`src/rtl/display_pkg.sv`:
```
// Shared definitions for the serial display receiver: register map, frame layout, FSM encoding.
package display_pkg;

  localparam int unsigned DEF_FRAME_BITS  = 16;
  localparam int unsigned DEF_SYNC_STAGES = 2;
  localparam int unsigned ADDR_W          = 4;
  localparam int unsigned DATA_W          = 8;
  localparam int unsigned NUM_DIGITS      = 8;

  localparam logic [ADDR_W-1:0] ADDR_NOOP       = 4'h0;
  localparam logic [ADDR_W-1:0] ADDR_DIGIT0     = 4'h1;
  localparam logic [ADDR_W-1:0] ADDR_DIGIT1     = 4'h2;
  localparam logic [ADDR_W-1:0] ADDR_DIGIT2     = 4'h3;
  localparam logic [ADDR_W-1:0] ADDR_DIGIT3     = 4'h4;
  localparam logic [ADDR_W-1:0] ADDR_DIGIT4     = 4'h5;
  localparam logic [ADDR_W-1:0] ADDR_DIGIT5     = 4'h6;
  localparam logic [ADDR_W-1:0] ADDR_DIGIT6     = 4'h7;
  localparam logic [ADDR_W-1:0] ADDR_DIGIT7     = 4'h8;
  localparam logic [ADDR_W-1:0] ADDR_DECODE     = 4'h9;
  localparam logic [ADDR_W-1:0] ADDR_INTENSITY  = 4'hA;
  localparam logic [ADDR_W-1:0] ADDR_SCAN_LIMIT = 4'hB;
  localparam logic [ADDR_W-1:0] ADDR_SHUTDOWN   = 4'hC;
  localparam logic [ADDR_W-1:0] ADDR_TEST       = 4'hF;

  typedef enum logic [1:0] {
    ST_IDLE  = 2'd0,
    ST_SHIFT = 2'd1,
    ST_LATCH = 2'd2
  } rx_state_e;

  // Low 12 bits of a received frame; the top nibble is don't-care.
  typedef struct packed {
    logic [ADDR_W-1:0] addr;
    logic [DATA_W-1:0] data;
  } frame_t;

  function automatic logic is_digit_addr(logic [ADDR_W-1:0] addr);
    return (addr >= ADDR_DIGIT0) && (addr <= ADDR_DIGIT7);
  endfunction

endpackage

```
`src/rtl/serial_input_sync.sv`:
```
// Multi-flop synchroniser for one asynchronous input, with a delay flop for rise/fall detection.
module serial_input_sync #(
  parameter int unsigned STAGES  = 2,
  parameter logic        RST_VAL = 1'b0
) (
  input  logic clk_i,
  input  logic rst_ni,
  input  logic async_i,
  output logic sync_o,
  output logic rise_o,
  output logic fall_o
);

  logic [STAGES-1:0] sync_q;
  logic              dly_q;

  always_ff @(posedge clk_i or negedge rst_ni) begin
    if (!rst_ni) begin
      sync_q <= {STAGES{RST_VAL}};
      dly_q  <= RST_VAL;
    end else begin
      sync_q <= {sync_q[STAGES-2:0], async_i};
      dly_q  <= sync_q[STAGES-1];
    end
  end

  assign sync_o = sync_q[STAGES-1];
  assign rise_o = sync_q[STAGES-1] & ~dly_q;
  assign fall_o = ~sync_q[STAGES-1] & dly_q;

endmodule

```
`src/rtl/serial_display_receiver.sv`:
```
// Receive side of the 3-wire display link: shifts in 16-bit frames and decodes them
// into a digit/control register file.
module serial_display_receiver
  import display_pkg::*;
#(
  parameter int unsigned FRAME_BITS  = DEF_FRAME_BITS,
  parameter int unsigned SYNC_STAGES = DEF_SYNC_STAGES
) (
  input  logic       i_clk,
  input  logic       i_reset_n,
  input  logic       i_en,
  input  logic       i_serial_din,
  input  logic       i_serial_load,
  input  logic       i_serial_clk,
  input  logic [2:0] i_rd_digit,
  output logic [7:0] o_rd_data,
  output logic [7:0] o_decode_mode,
  output logic [3:0] o_intensity,
  output logic [2:0] o_scan_limit,
  output logic       o_shutdown_n,
  output logic       o_display_test,
  output logic       o_frame_valid,
  output logic [3:0] o_frame_addr,
  output logic [7:0] o_frame_data,
  output logic       o_frame_error
);

  localparam int unsigned CNT_W = $clog2(FRAME_BITS + 2);

  logic din_sync, din_rise, din_fall;
  logic load_sync, load_rise, load_fall;
  logic sck_sync, sck_rise, sck_fall;

  serial_input_sync #(.STAGES(SYNC_STAGES), .RST_VAL(1'b0)) u_sync_din (
    .clk_i(i_clk), .rst_ni(i_reset_n), .async_i(i_serial_din),
    .sync_o(din_sync), .rise_o(din_rise), .fall_o(din_fall)
  );

  serial_input_sync #(.STAGES(SYNC_STAGES), .RST_VAL(1'b1)) u_sync_load (
    .clk_i(i_clk), .rst_ni(i_reset_n), .async_i(i_serial_load),
    .sync_o(load_sync), .rise_o(load_rise), .fall_o(load_fall)
  );

  serial_input_sync #(.STAGES(SYNC_STAGES), .RST_VAL(1'b0)) u_sync_sck (
    .clk_i(i_clk), .rst_ni(i_reset_n), .async_i(i_serial_clk),
    .sync_o(sck_sync), .rise_o(sck_rise), .fall_o(sck_fall)
  );

  rx_state_e              state_q, state_d;
  logic [FRAME_BITS-1:0]  shreg_q;
  logic [CNT_W-1:0]       count_q;
  logic                   clear_c, shift_c, latch_ok_c, latch_err_c;
  frame_t                 rx_frame;

  logic [DATA_W-1:0]      digits_q [NUM_DIGITS];
  logic [7:0]             decode_q;
  logic [3:0]             intensity_q;
  logic [2:0]             scan_limit_q;
  logic                   shutdown_n_q;
  logic                   display_test_q;
  logic                   frame_valid_q;
  logic                   frame_error_q;
  logic [ADDR_W-1:0]      frame_addr_q;
  logic [DATA_W-1:0]      frame_data_q;

  assign rx_frame = shreg_q[ADDR_W+DATA_W-1:0];

  // Next-state and datapath controls; a disabled receiver parks in IDLE.
  always_comb begin
    state_d     = state_q;
    clear_c     = 1'b0;
    shift_c     = 1'b0;
    latch_ok_c  = 1'b0;
    latch_err_c = 1'b0;
    if (!i_en) begin
      state_d = ST_IDLE;
    end else begin
      case (state_q)
        ST_IDLE: begin
          if (load_fall) begin
            state_d = ST_SHIFT;
            clear_c = 1'b1;
          end
        end
        ST_SHIFT: begin
          shift_c = sck_rise;
          if (load_rise) state_d = ST_LATCH;
        end
        ST_LATCH: begin
          state_d = ST_IDLE;
          if (count_q == CNT_W'(FRAME_BITS)) latch_ok_c  = 1'b1;
          else                               latch_err_c = 1'b1;
        end
        default: state_d = ST_IDLE;
      endcase
    end
  end

  always_ff @(posedge i_clk or negedge i_reset_n) begin
    if (!i_reset_n) state_q <= ST_IDLE;
    else            state_q <= state_d;
  end

  // Shift register and saturating bit counter.
  always_ff @(posedge i_clk or negedge i_reset_n) begin
    if (!i_reset_n) begin
      shreg_q <= '0;
      count_q <= '0;
    end else if (clear_c) begin
      shreg_q <= '0;
      count_q <= '0;
    end else if (shift_c) begin
      shreg_q <= {shreg_q[FRAME_BITS-2:0], din_sync};
      if (count_q != CNT_W'(FRAME_BITS + 1)) count_q <= count_q + CNT_W'(1);
    end
  end

  always_ff @(posedge i_clk or negedge i_reset_n) begin
    if (!i_reset_n) begin
      for (int i = 0; i < int'(NUM_DIGITS); i++) digits_q[i] <= '0;
      decode_q       <= '0;
      intensity_q    <= '0;
      scan_limit_q   <= '0;
      shutdown_n_q   <= 1'b0;
      display_test_q <= 1'b0;
      frame_valid_q  <= 1'b0;
      frame_error_q  <= 1'b0;
      frame_addr_q   <= '0;
      frame_data_q   <= '0;
    end else begin
      frame_valid_q <= latch_ok_c;
      frame_error_q <= latch_err_c;
      if (latch_ok_c) begin
        frame_addr_q <= rx_frame.addr;
        frame_data_q <= rx_frame.data;
        if (is_digit_addr(rx_frame.addr)) begin
          digits_q[3'(rx_frame.addr - ADDR_DIGIT0)] <= rx_frame.data;
        end
        case (rx_frame.addr)
          ADDR_DECODE:     decode_q       <= rx_frame.data;
          ADDR_INTENSITY:  intensity_q    <= rx_frame.data[3:0];
          ADDR_SCAN_LIMIT: scan_limit_q   <= rx_frame.data[2:0];
          ADDR_SHUTDOWN:   shutdown_n_q   <= rx_frame.data[0];
          ADDR_TEST:       display_test_q <= rx_frame.data[0];
          default: ;
        endcase
      end
    end
  end

  // Top nibble of the frame and the non-data sync outputs carry no information here.
  logic unused_bits;
  assign unused_bits = ^{shreg_q[FRAME_BITS-1:ADDR_W+DATA_W], din_rise, din_fall,
                         load_sync, sck_sync, sck_fall};

  assign o_rd_data      = digits_q[i_rd_digit];
  assign o_decode_mode  = decode_q;
  assign o_intensity    = intensity_q;
  assign o_scan_limit   = scan_limit_q;
  assign o_shutdown_n   = shutdown_n_q;
  assign o_display_test = display_test_q;
  assign o_frame_valid  = frame_valid_q;
  assign o_frame_error  = frame_error_q;
  assign o_frame_addr   = frame_addr_q;
  assign o_frame_data   = frame_data_q;

endmodule

```
`config.mk`:
```
export PLATFORM = ihp-sg13g2
export DESIGN_NAME = serial_display_receiver
export DESIGN_NICKNAME = d
export VERILOG_FILES = /design/src/rtl/display_pkg.sv /design/src/rtl/serial_input_sync.sv /design/src/rtl/serial_display_receiver.sv
export SDC_FILE = /design/constraint.sdc
export NUM_CORES = 1
export LEC_CHECK = 0
export BUFFER_PORTS_ARGS = -buffer_cell sg13g2_buf_2
export CAP_MARGIN = 15
export CORE_ASPECT_RATIO = 0.6
export CORE_UTILIZATION = 63
export DETAILED_ROUTE_END_ITERATION = 7
export GPL_TIMING_DRIVEN = 0
export PLACE_DENSITY = 0.9
export SKIP_LAST_GASP = 1
export SYNTH_ARGS = -nofsm -noshare
export SYNTH_HDL_FRONTEND = slang
export SYNTH_HIERARCHICAL = 1
export SYNTH_SLANG_ARGS = --single-unit
```
`constraint.sdc`:
```
create_clock -name i_clk -period 1.9 [get_ports i_clk]
set_clock_uncertainty 0.1 [all_clocks]
set_input_delay 0.19 -clock i_clk [delete_from_list [all_inputs] [get_ports i_clk]]
set_output_delay 0.19 -clock i_clk [all_outputs]
set_load 0.02 [all_outputs]
```
==> results.tsv, run 1 <==
stage	metric	value	unit
outcome	status	finished, violations left	
outcome	failed_checks	max-fanout violations	
sta	period_needed	1.80	ns
worst_setup_path	crit_arrival	1.51	ns
sta	fmaxAchievable	0.555	GHz
floorplanning	die_h	131	µm
worst_setup_path	critPathMaxStageDelay	0.30	ns
sta	setup_violations	0	
routing	drc_errors	0	
worst_setup_path	cp_cell_sequence	buf_1 > buf_2 > buf_2 > mux4_1 > mux2_1 > buf_2	
routing	wl_per_cell	35.6	µm
hold_path	min_from	u_sync_load/sync_q[0]$_DFF_PN1_	
routing	drt_iter0_drc	237	
placed_design	dp_slack	-0.0876	ns
floorplanning	ios	48	
grt	grt_util_all_layers	0.0992	
worst_setup_path	slowest_stage	buf_1	
floorplanning	tap_cells	0	
routing	routed_wl	18100	µm
grt	grt_max_degree	17	
sta	rsz0062_at_grt	no	
cells_and_area	area_growth	23.7	%
hold_path	hp-class	flip-flop to flip-flop	
worst_setup_path	r2r_cells	7	
cells_and_area	fin_util	0.823	
synthesis	syn_nets	378	
cells_and_area	drive_gt1_frac	0.220	
grt	grt_pass1_vias	3676	
routing	vias	3400	
sta	finalHoldWorstSlack	0.0916	ns
worst_setup_path	worst-path-max-fanout	8	
synthesis	avgSynthCellArea	26.0	µm²
synthesis	netlist_instances	369	
worst_setup_path	crit_required	1.61	ns
grt	grt_pass1_wl	28100	µm
worst_setup_path	cp-end-kind	output port	
sta	setup_ws	0.0981	ns
routing	via_per_inst	6.68	
sta	final_max_slew_viol_count	0	
cells_and_area	fin_area	0.0119	mm²
cts	cts_tree	built	
sta	finalCritPeriodShare	0.948	
worst_setup_path	r2r-end	o_frame_data[2]$_DFFE_PN0P_	
worst_setup_path	critPathKind	input pin to output port	
cells_and_area	num_antenna_cells	0	
sta	drv_fanout	1	
sta	fin_setup_tns	0	ns
cts	clk_pin_slew	0.02	ns
sta	max-slew-margin-rel	0.847	
cts	cts_sinks	122	
sta	timing_hold_violations_final	0	
cts	numCtsBuffers	49	
worst_setup_path	crit_top_cell	buf_2	
job	drv_cap	0	
cts	cts_root_buffer	buf_8	
sta	worstMarginPinSlew	0.383	ns
worst_setup_path	r2r_setup_slack	0.18	ns
power_and_ir_drop	p_leak	272	nW
placed_design	io_buffers	44	
placed_design	placed_cell_area	0.0102	mm²
floorplanning	rows	24	
grt	antenna_found_initial	0	
cts	h-tree-depth	5	
hold_path	hold_path_end	u_sync_load/sync_q[1]$_DFF_PN1_	
worst_setup_path	reg2reg_from	state_q[0]$_DFFE_PN0P_	
floorplanning	die_w	194	µm
cells_and_area	instances_no_fill	509	
cts	clk_latency	0.37	ns
grt	gr-total-overflow	0	
cts	clock_path_buffers	3	
placed_design	placed_cells	449	
power_and_ir_drop	powerDensity	602	mW/mm²
worst_setup_path	startpoint_type	input pin	
routing	dr.pass1.iters	4	
floorplanning	initial_core_util	0.665	
hold_path	whs_path_depth	0	
synthesis	yosysWarnings	6	
cells_and_area	nets	514	
synthesis	synth.cell_area	0.00958	mm²
placed_design	dp_hpwl	12400	µm
placed_design	finalWeightedCongestion	0.511	
routing	antenna_left	0	
floorplanning	core_area	0.0144	mm²
power_and_ir_drop	power	7.14	mW
floorplanning	die_area	0.0254	mm²
power_and_ir_drop	vdd_drop_max	3.74	mV
## power by group
part	internal, mW	switching, mW
logic	0.0675	0.0828
clock network	2.50	0.991
registers	3.49	0.00533
## cell usage in the layout (no fill, tap or decap), drive strengths merged, types with 4 or more instances in the layout
master and instances:
buf 164, dfrbpq 122, mux2 102, nand3 22, inv 21, mux4 16, o21ai 15, nor2 11
nand4 5, nor2b 5, and2 4, dlygate4sd3 4, and3 4
## worst max-delay path, delay by kind of cell
kind | cells | cell delay [ns]
buffers and inverters | 4 | 0.87
multiplexers | 2 | 0.44
## routing by layer
metal   global-route usage  vias to the layer above  wire (µm)
Metal2               0.231                     1618       9130
Metal5                   0                        -          0
Metal3               0.170                       78       8660
Metal4                   0                        0        344
Metal1                   -                     1704          -
## sequential cells by signal, summed over array words and instances, names as in the netlist, 2 cells and up
register,flops
count_q,5
digits_q,64
o_decode_mode,8
o_frame_addr,4
o_frame_data,8
o_intensity,4
o_scan_limit,3
shreg_q,12
state_q,2
u_sync_din/sync_q,2
u_sync_load/sync_q,2
u_sync_sck/sync_q,2
## how the worst max path moves through the flow
stage,start,endpoint,slack (ns)
CTS,i_rd_digit[2],o_rd_data[6],0.11
floorplan,i_rd_digit[2],o_rd_data[0],0.48
global placement,i_reset_n,o_decode_mode[4]$_DFFE_PN0P_,-0.07
global route,i_rd_digit[2],o_rd_data[0],0.06
detailed placement,i_rd_digit[2],o_rd_data[6],-0.09
finish,i_rd_digit[2],o_rd_data[6],0.1
## area by class of cell
type | instances | area, µm²
clock inverter | 6 | 32.7
buffer | 34 | 301
timing repair buffer | 85 | 737
fill | 452 | 2560
clock buffer | 49 | 1500
sequential | 122 | 5980
inverter | 15 | 81.6
multi-input combinational | 198 | 3220
## repair_timing
| action | in CTS | in global routing |
|---|---|---|
| setup buffers | 1 | 0 |
| pin swaps | 1 | 0 |
| endpoints found under the setup margin | 13 | 2 |
| hold buffers | 4 | 0 |
| hold endpoints to repair | 6 | 0 |
| resized for setup | 1 | 1 |
No activity file was read; power rests on OpenSTA's default activity.
==> run 2, diff against run 1 <==
--- a/config.mk
+++ b/config.mk
@@ -5,13 +5,14 @@
 export SDC_FILE = /design/constraint.sdc
 export NUM_CORES = 1
 export LEC_CHECK = 0
+export ABC_AREA = 1
 export BUFFER_PORTS_ARGS = -buffer_cell sg13g2_buf_2
 export CAP_MARGIN = 15
 export CORE_ASPECT_RATIO = 0.6
-export CORE_UTILIZATION = 63
+export CORE_UTILIZATION = 64
 export DETAILED_ROUTE_END_ITERATION = 7
 export GPL_TIMING_DRIVEN = 0
-export PLACE_DENSITY = 0.9
+export PLACE_DENSITY = 0.91
 export SKIP_LAST_GASP = 1
 export SYNTH_ARGS = -nofsm -noshare
 export SYNTH_HDL_FRONTEND = slang
==> results.tsv, run 2 <==
stage	metric	value	unit	change
cells_and_area	drive_gt1_frac	0.154		was 0.220
cells_and_area	area_growth	24.2	%	was 23.7%
worst_setup_path	slowest_stage	buf_1		unchanged
cts	cts_tree	built		unchanged
floorplanning	initial_core_util	0.674		was 0.665
grt	grt_util_all_layers	0.141		was 0.0992
job	drv_cap	0		unchanged
placed_design	placed_cells	767		was 449
sta	timing_hold_violations_final	0		unchanged
sta	rsz0062_at_grt	no		unchanged
sta	max-slew-margin-rel	0.885		was 0.847
worst_setup_path	crit_required	2.04	ns	was 1.61 ns
cells_and_area	num_antenna_cells	0		unchanged
worst_setup_path	critPathKind	flip-flop to flip-flop		was input pin to output port
cells_and_area	reg.largest.list	digits_q x64, shreg_q x12		unchanged
floorplanning	die_w	200	µm	was 194 µm
sta	period_needed	1.86	ns	was 1.80 ns
routing	drt_iter0_drc	665		was 237
synthesis	netlist_instances	655		was 369
sta	fin_setup_tns	0	ns	unchanged
sta	setup_violations	0		unchanged
outcome	failed_checks	max-fanout violations		unchanged
cts	cts_sinks	122		unchanged
grt	gr-total-overflow	0		unchanged
routing	vias	5926		was 3400
sta	final_max_slew_viol_count	0		unchanged
routing	antenna_left	0		unchanged
power_and_ir_drop	vdd_drop_max	7.21	mV	was 3.74 mV
cts	clk_pin_slew	0.02	ns	about the same
cells_and_area	final_cell_mix	168 x nand2_1, 122 x dfrbpq_1, 108 x buf_1		was 122 x dfrbpq_1, 102 x mux2_1, 56 x buf_1
floorplanning	tap_cells	0		unchanged
worst_setup_path	path_delay_family	buffers and inverters		unchanged
worst_setup_path	crit_top_cell	buf_2		unchanged
grt	grt_busiest_layer	Metal2		unchanged
cells_and_area	largest_register_ffs	64		unchanged
worst_setup_path	reg2reg_from	shreg_q[8]$_DFFE_PN0P_		was state_q[0]$_DFFE_PN0P_
sta	drv_fanout	1		unchanged
grt	use_metal4	0.0151		was 0
worst_setup_path	r2r_setup_slack	0.04	ns	was 0.18 ns
placed_design	finalWeightedCongestion	0.517		was 0.511
worst_setup_path	crit_start	shreg_q[8]$_DFFE_PN0P_		was i_rd_digit[2]
cts	cts_root_buffer	buf_8		unchanged
synthesis	yosysWarnings	6		unchanged
cts	clock_path_buffers	3		unchanged
cells_and_area	nets	834		was 514
grt	antenna_found_initial	0		unchanged
hold_path	hp-class	input pin to async pin		was flip-flop to flip-flop
power_and_ir_drop	p_leak	273	nW	was 272 nW
cts	numCtsBuffers	49		unchanged
cells_and_area	instances_no_fill	829		was 509
grt	metal2_usage	0.327		was 0.231
grt	grt_max_degree	17		unchanged
placed_design	dp_hpwl	19100	µm	was 12400 µm
grt	grt_pass1_vias	5677		was 3676
grt	grt_pass1_wl	42100	µm	was 28100 µm
floorplanning	die_h	134	µm	was 131 µm
power_and_ir_drop	powerDensity	559	mW/mm²	was 602 mW/mm²
routing	drc_errors	0		unchanged
worst_setup_path	crit_arrival	2.01	ns	was 1.51 ns
worst_setup_path	startpoint_type	flip-flop		was input pin
cells_and_area	final_common_cell	nand2_1		was dfrbpq_1
floorplanning	die_area	0.0269	mm²	was 0.0254 mm²
sta	fmaxAchievable	0.537	GHz	was 0.555 GHz
sta	worstMarginPinSlew	0.289	ns	was 0.383 ns
routing	dr.pass1.iters	4		unchanged
worst_setup_path	worst-path-buf-inv	7		was 4
routing	via_per_inst	7.15		was 6.68
placed_design	io_buffers	45		was 44
worst_setup_path	worst-path-max-fanout	8		unchanged
grt	metal3_usage	0.229		was 0.170
outcome	status	finished, violations left		unchanged
synthesis	synth.cell_area	0.0105	mm²	was 0.00958 mm²
cts	h-tree-depth	5		unchanged
synthesis	syn_nets	664		was 378
cts	clk_latency	0.37	ns	about the same
worst_setup_path	critPathMaxStageDelay	0.18	ns	was 0.30 ns
routing	routed_wl	28100	µm	was 18100 µm
routing	wl_per_cell	33.9	µm	was 35.6 µm
floorplanning	ios	48		unchanged
worst_setup_path	cp_cell_sequence	buf_1 > nor2_1 > buf_2 > buf_2 > xnor2_1 > buf_2 > buf_1 > buf_2 > buf_2 > nand4_1 > nand2_1		was buf_1 > buf_2 > buf_2 > mux4_1 > mux2_1 > buf_2
synthesis	avgSynthCellArea	16.0	µm²	was 26.0 µm²
floorplanning	rows	25		was 24
sta	finalCritPeriodShare	0.980		was 0.948
cells_and_area	top_register	digits_q		unchanged
worst_setup_path	cp-end-kind	flip-flop		was output port
floorplanning	core_area	0.0156	mm²	was 0.0144 mm²
-- run 2: cell types whose count changed in the layout (fill, tap and decap cells not counted), moves of 5 or more --
cell     delta
nor2_2      +5
mux2_1     -94
nand2_1   +166
buf_1      +52
nand4_1    +65
o21ai_1    +58
nand3_1     -9
mux4_1     -16
inv_1      +31
nor2_1     +27
a21oi_1    +33
buf_2       +6
-- run 2: metrics by stage --
step	power (mW)	hold WS [ns]	util	setup WS [ns]	cell area [µm²]
2_1_floorplan	3.65	0.0836	-	0.604	10500
3_3_place_gp	3.73	0.0837	0.700	-0.0779	10900
3_5_place_dp	3.76	0.0861	0.731	-0.0784	11400
6_report	7.27	0.0859	0.837	0.0385	13000
4_1_cts	7.24	0.0813	0.835	0.00811	13000
5_1_grt	7.41	0.0868	0.837	0.00532	13000
-- run 2: layout make-up --
class                   count  area, µm²
clock buffers              49       1500
plain buffers              59        515
flip-flops and latches    122       5980
repair buffers            119        996
fillers                   525       2540
multi-input cells         424       3710
inverters                  50        283
clock inverters             6       32.7
-- run 2: path summary, 6_finish.rpt --
kind | end | depth (start not counted)
worst min-delay path | o_decode_mode[6]$_DFFE_PN0P_ | 2
worst min register to register | u_sync_din/sync_q[1]$_DFF_PN0_ | 0
max in group asynchronous | digits_q[5]$_DFFE_PN0P_ | 5
min in group i_clk | u_sync_din/sync_q[1]$_DFF_PN0_ | 0
worst max register to register | digits_q[52]$_DFFE_PN0P_ | 11
worst max-delay path | digits_q[52]$_DFFE_PN0P_ | 11
-- run 2: where the power goes --
part | internal, mW | switching (mW)
Combinational | 0.0655 | 0.146
Sequential | 3.51 | 0.0257
Clock | 2.50 | 1.02
-- run 2: timing repair --
| item | in CTS | in global routing |
|---|---|---|
| pin swaps | 1 | 1 |
| resized for setup | 1 | 7 |
| hold buffers | 4 | 0 |
| setup endpoints to repair | 25 | 36 |
| hold endpoints to repair | 5 | 0 |
| setup buffers | 1 | 2 |
-- run 2: layer usage --
metal / wire (µm) / up-vias
Metal1: - / 2631
Metal2: 11800 / 2723
Metal3: 12700 / 526
Metal4: 3200 / 46
Metal5: 447 / -
==> run 3, diff against run 2 <==
--- a/config.mk
+++ b/config.mk
@@ -8,7 +8,7 @@
 export ABC_AREA = 1
 export BUFFER_PORTS_ARGS = -buffer_cell sg13g2_buf_2
 export CAP_MARGIN = 15
-export CORE_ASPECT_RATIO = 0.6
+export CORE_ASPECT_RATIO = 1.1
 export CORE_UTILIZATION = 64
 export DETAILED_ROUTE_END_ITERATION = 7
 export GPL_TIMING_DRIVEN = 0
==> results.tsv, run 3 (synthesized netlist as in run 2, its figures left out) <==
stage	metric	value	unit	change
outcome	status	finished, violations left		unchanged
outcome	failed_checks	max-fanout violations		unchanged
cells_and_area	final_cell_mix	168 x nand2_1, 122 x dfrbpq_1, 113 x buf_1		was 168 x nand2_1, 122 x dfrbpq_1, 108 x buf_1
sta	final_max_slew_viol_count	0		unchanged
cells_and_area	drive_gt1_frac	0.149		was 0.154
floorplanning	ios	48		unchanged
worst_setup_path	critPathKind	input pin to output port		was flip-flop to flip-flop
floorplanning	die_area	0.0266	mm²	was 0.0269 mm²
placed_design	placed_cell_area	0.0114	mm²	about the same
cells_and_area	final_common_cell	nand2_1		unchanged
worst_setup_path	crit_arrival	1.52	ns	was 2.01 ns
sta	setup_violations	0		unchanged
cells_and_area	fin_area	0.0124	mm²	was 0.0130 mm²
placed_design	io_buffers	45		unchanged
placed_design	finalWeightedCongestion	0.503		was 0.517
power_and_ir_drop	p_seq_frac	0.613		was 0.486
cells_and_area	instances_no_fill	831		was 829
sta	fin_setup_tns	0	ns	unchanged
routing	wl_per_cell	28.6	µm	was 33.9 µm
power_and_ir_drop	p_switching	0.924	mW	was 1.20 mW
job	drv_cap	0		unchanged
sta	period_needed	1.81	ns	was 1.86 ns
routing	routed_wl	23800	µm	was 28100 µm
cts	cts_sinks	122		unchanged
cells_and_area	area_growth	18.3	%	was 24.2%
cts	h-tree-depth	5		unchanged
cells_and_area	num_antenna_cells	0		unchanged
cells_and_area	largest_register_ffs	64		unchanged
sta	drv_fanout	1		unchanged
routing	dr.pass1.iters	5		was 4
floorplanning	die_h	169	µm	was 134 µm
worst_setup_path	worst-path-max-fanout	8		unchanged
cts	clk_pin_slew	0.03	ns	was 0.02 ns
routing	via_per_inst	6.73		was 7.15
cts	clk_latency	0.43	ns	was 0.37 ns
routing	antenna_left	0		unchanged
power_and_ir_drop	power_frac_comb	0.035		was 0.029
grt	grt_util_all_layers	0.124		was 0.141
routing	drc_errors	0		unchanged
power_and_ir_drop	pwr-share-clk	0.352		was 0.485
cts	clock_path_buffers	3		unchanged
sta	max-slew-margin-rel	0.887		was 0.885
power_and_ir_drop	powerDensity	464	mW/mm²	was 559 mW/mm²
routing	drt_iter0_drc	598		was 665
power_and_ir_drop	internal-power	4.83	mW	was 6.08 mW
floorplanning	tap_cells	0		unchanged
power_and_ir_drop	p_leak	320	nW	was 273 nW
grt	antenna_found_initial	0		unchanged
routing	wl_metal2	11100	µm	was 11800 µm
floorplanning	die_w	157	µm	was 200 µm
sta	timing_hold_violations_final	0		unchanged
power_and_ir_drop	power	5.75	mW	was 7.27 mW
cells_and_area	nets	836		was 834
cells_and_area	top_register	digits_q		unchanged
worst_setup_path	cp-end-kind	output port		was flip-flop
sta	rsz0062_at_grt	no		unchanged
grt	grt_pass1_vias	5388		was 5677
routing	wl_metal3	9240	µm	was 12700 µm
hold_path	hp-class	flip-flop to flip-flop		was input pin to async pin
grt	grt_max_degree	17		unchanged
grt	grt_pass1_wl	37000	µm	was 42100 µm
floorplanning	initial_core_util	0.653		was 0.674
floorplanning	core_area	0.0161	mm²	was 0.0156 mm²
cts	numCtsBuffers	49		unchanged
cells_and_area	reg.largest.list	digits_q x64, shreg_q x12		unchanged
placed_design	placed_cells	766		was 767
sta	fmaxAchievable	0.553	GHz	was 0.537 GHz
grt	gr-total-overflow	0		unchanged
power_and_ir_drop	vdd_drop_max	6.27	mV	was 7.21 mV
routing	metal4WireLength	3420	µm	was 3200 µm
worst_setup_path	startpoint_type	input pin		was flip-flop
cts	cts_root_buffer	buf_4		was buf_8
worst_setup_path	crit_required	1.61	ns	was 2.04 ns
sta	worstMarginPinSlew	0.284	ns	was 0.289 ns
cells_and_area	fin_util	0.772		was 0.837
cts	cts_tree	built		unchanged
sta	finalCritPeriodShare	0.952		was 0.980
power_and_ir_drop	swShare	0.161		was 0.164
routing	vias	5594		was 5926
placed_design	dp_hpwl	17500	µm	was 19100 µm
floorplanning	rows	35		was 25
==> run 3: cell types whose count changed in the layout (fill, tap and decap cells not counted) <==
cell	before	now
buf_4	1	35
dlygate4sd3_1	4	5
buf_1	108	113
buf_8	37	21
buf_16	16	0
buf_2	61	55
==> run 3: worst paths after layout <==
| path | from | to | slack [ns] | cells past startpoint |
|---|---|---|---|---|
| min in group asynchronous | i_reset_n | shreg_q[11]$_DFFE_PN0P_ | 0.37 | 3 |
| hold / removal | u_sync_din/sync_q[0]$_DFF_PN0_ | u_sync_din/sync_q[1]$_DFF_PN0_ | 0.09 | 0 |
| max in group asynchronous | i_reset_n | digits_q[17]$_DFFE_PN0P_ | 0.55 | 6 |
| setup / recovery | i_rd_digit[2] | o_rd_data[5] | 0.09 | 10 |
| hold reg to reg | u_sync_din/sync_q[0]$_DFF_PN0_ | u_sync_din/sync_q[1]$_DFF_PN0_ | 0.09 | 0 |
| setup reg to reg | shreg_q[8]$_DFFE_PN0P_ | digits_q[62]$_DFFE_PN0P_ | 0.12 | 11 |
==> run 3: power by group through the flow <==
stage	Combinational [mW]	Clock (mW)	Sequential (mW)
after detailed placement	0.189	0	3.56
after global routing	0.221	2.15	3.52
after CTS	0.198	2.02	3.52
final	0.202	2.02	3.52
after global placement	0.160	0	3.57
after floorplan	0.0952	0	3.56
==> run 3: routing by layer <==
metal | part of all wire | track usage
Metal2 | 0.47 | 0.316
Metal3 | 0.39 | 0.172
Metal4 | 0.14 | 0.0243
Metal5 | 0.0024 | 0
==> run 3: worst max-delay path: stages <==
cell and delay, ns:
buf_1 0.12, inv_1 0.09, buf_1 0.12, buf_1 0.19, buf_1 0.14, buf_1 0.21
o21ai_1 0.12, o21ai_1 0.08, mux2_1 0.15, buf_2 0.11
==> run 3: cell type report <==
type                    count  area [µm²]
flip-flops and latches    122        5980
plain buffers              59         515
clock inverters             6        32.7
clock buffers              49         856
inverters                  50         283
fillers                   616        3660
repair buffers            121        1030
multi-input cells         424        3710
==> run 3: stage by stage <==
stage | hold WS (ns) | worst slack (ns)
after floorplan | 0.0836 | 0.604
after global placement | 0.0846 | -0.0196
after detailed placement | 0.0865 | 0.0165
after CTS | 0.0955 | 0.00796
after global routing | 0.102 | 0.0140
final | 0.0948 | 0.0909
==> run 3: what timing repair did <==
item                                   in CTS  in global routing
setup buffers                               0                  4
endpoints found under the hold margin       7                  0
setup endpoints to repair                   0                 18
gates resized for setup                     0                  2
hold buffers                                5                  0
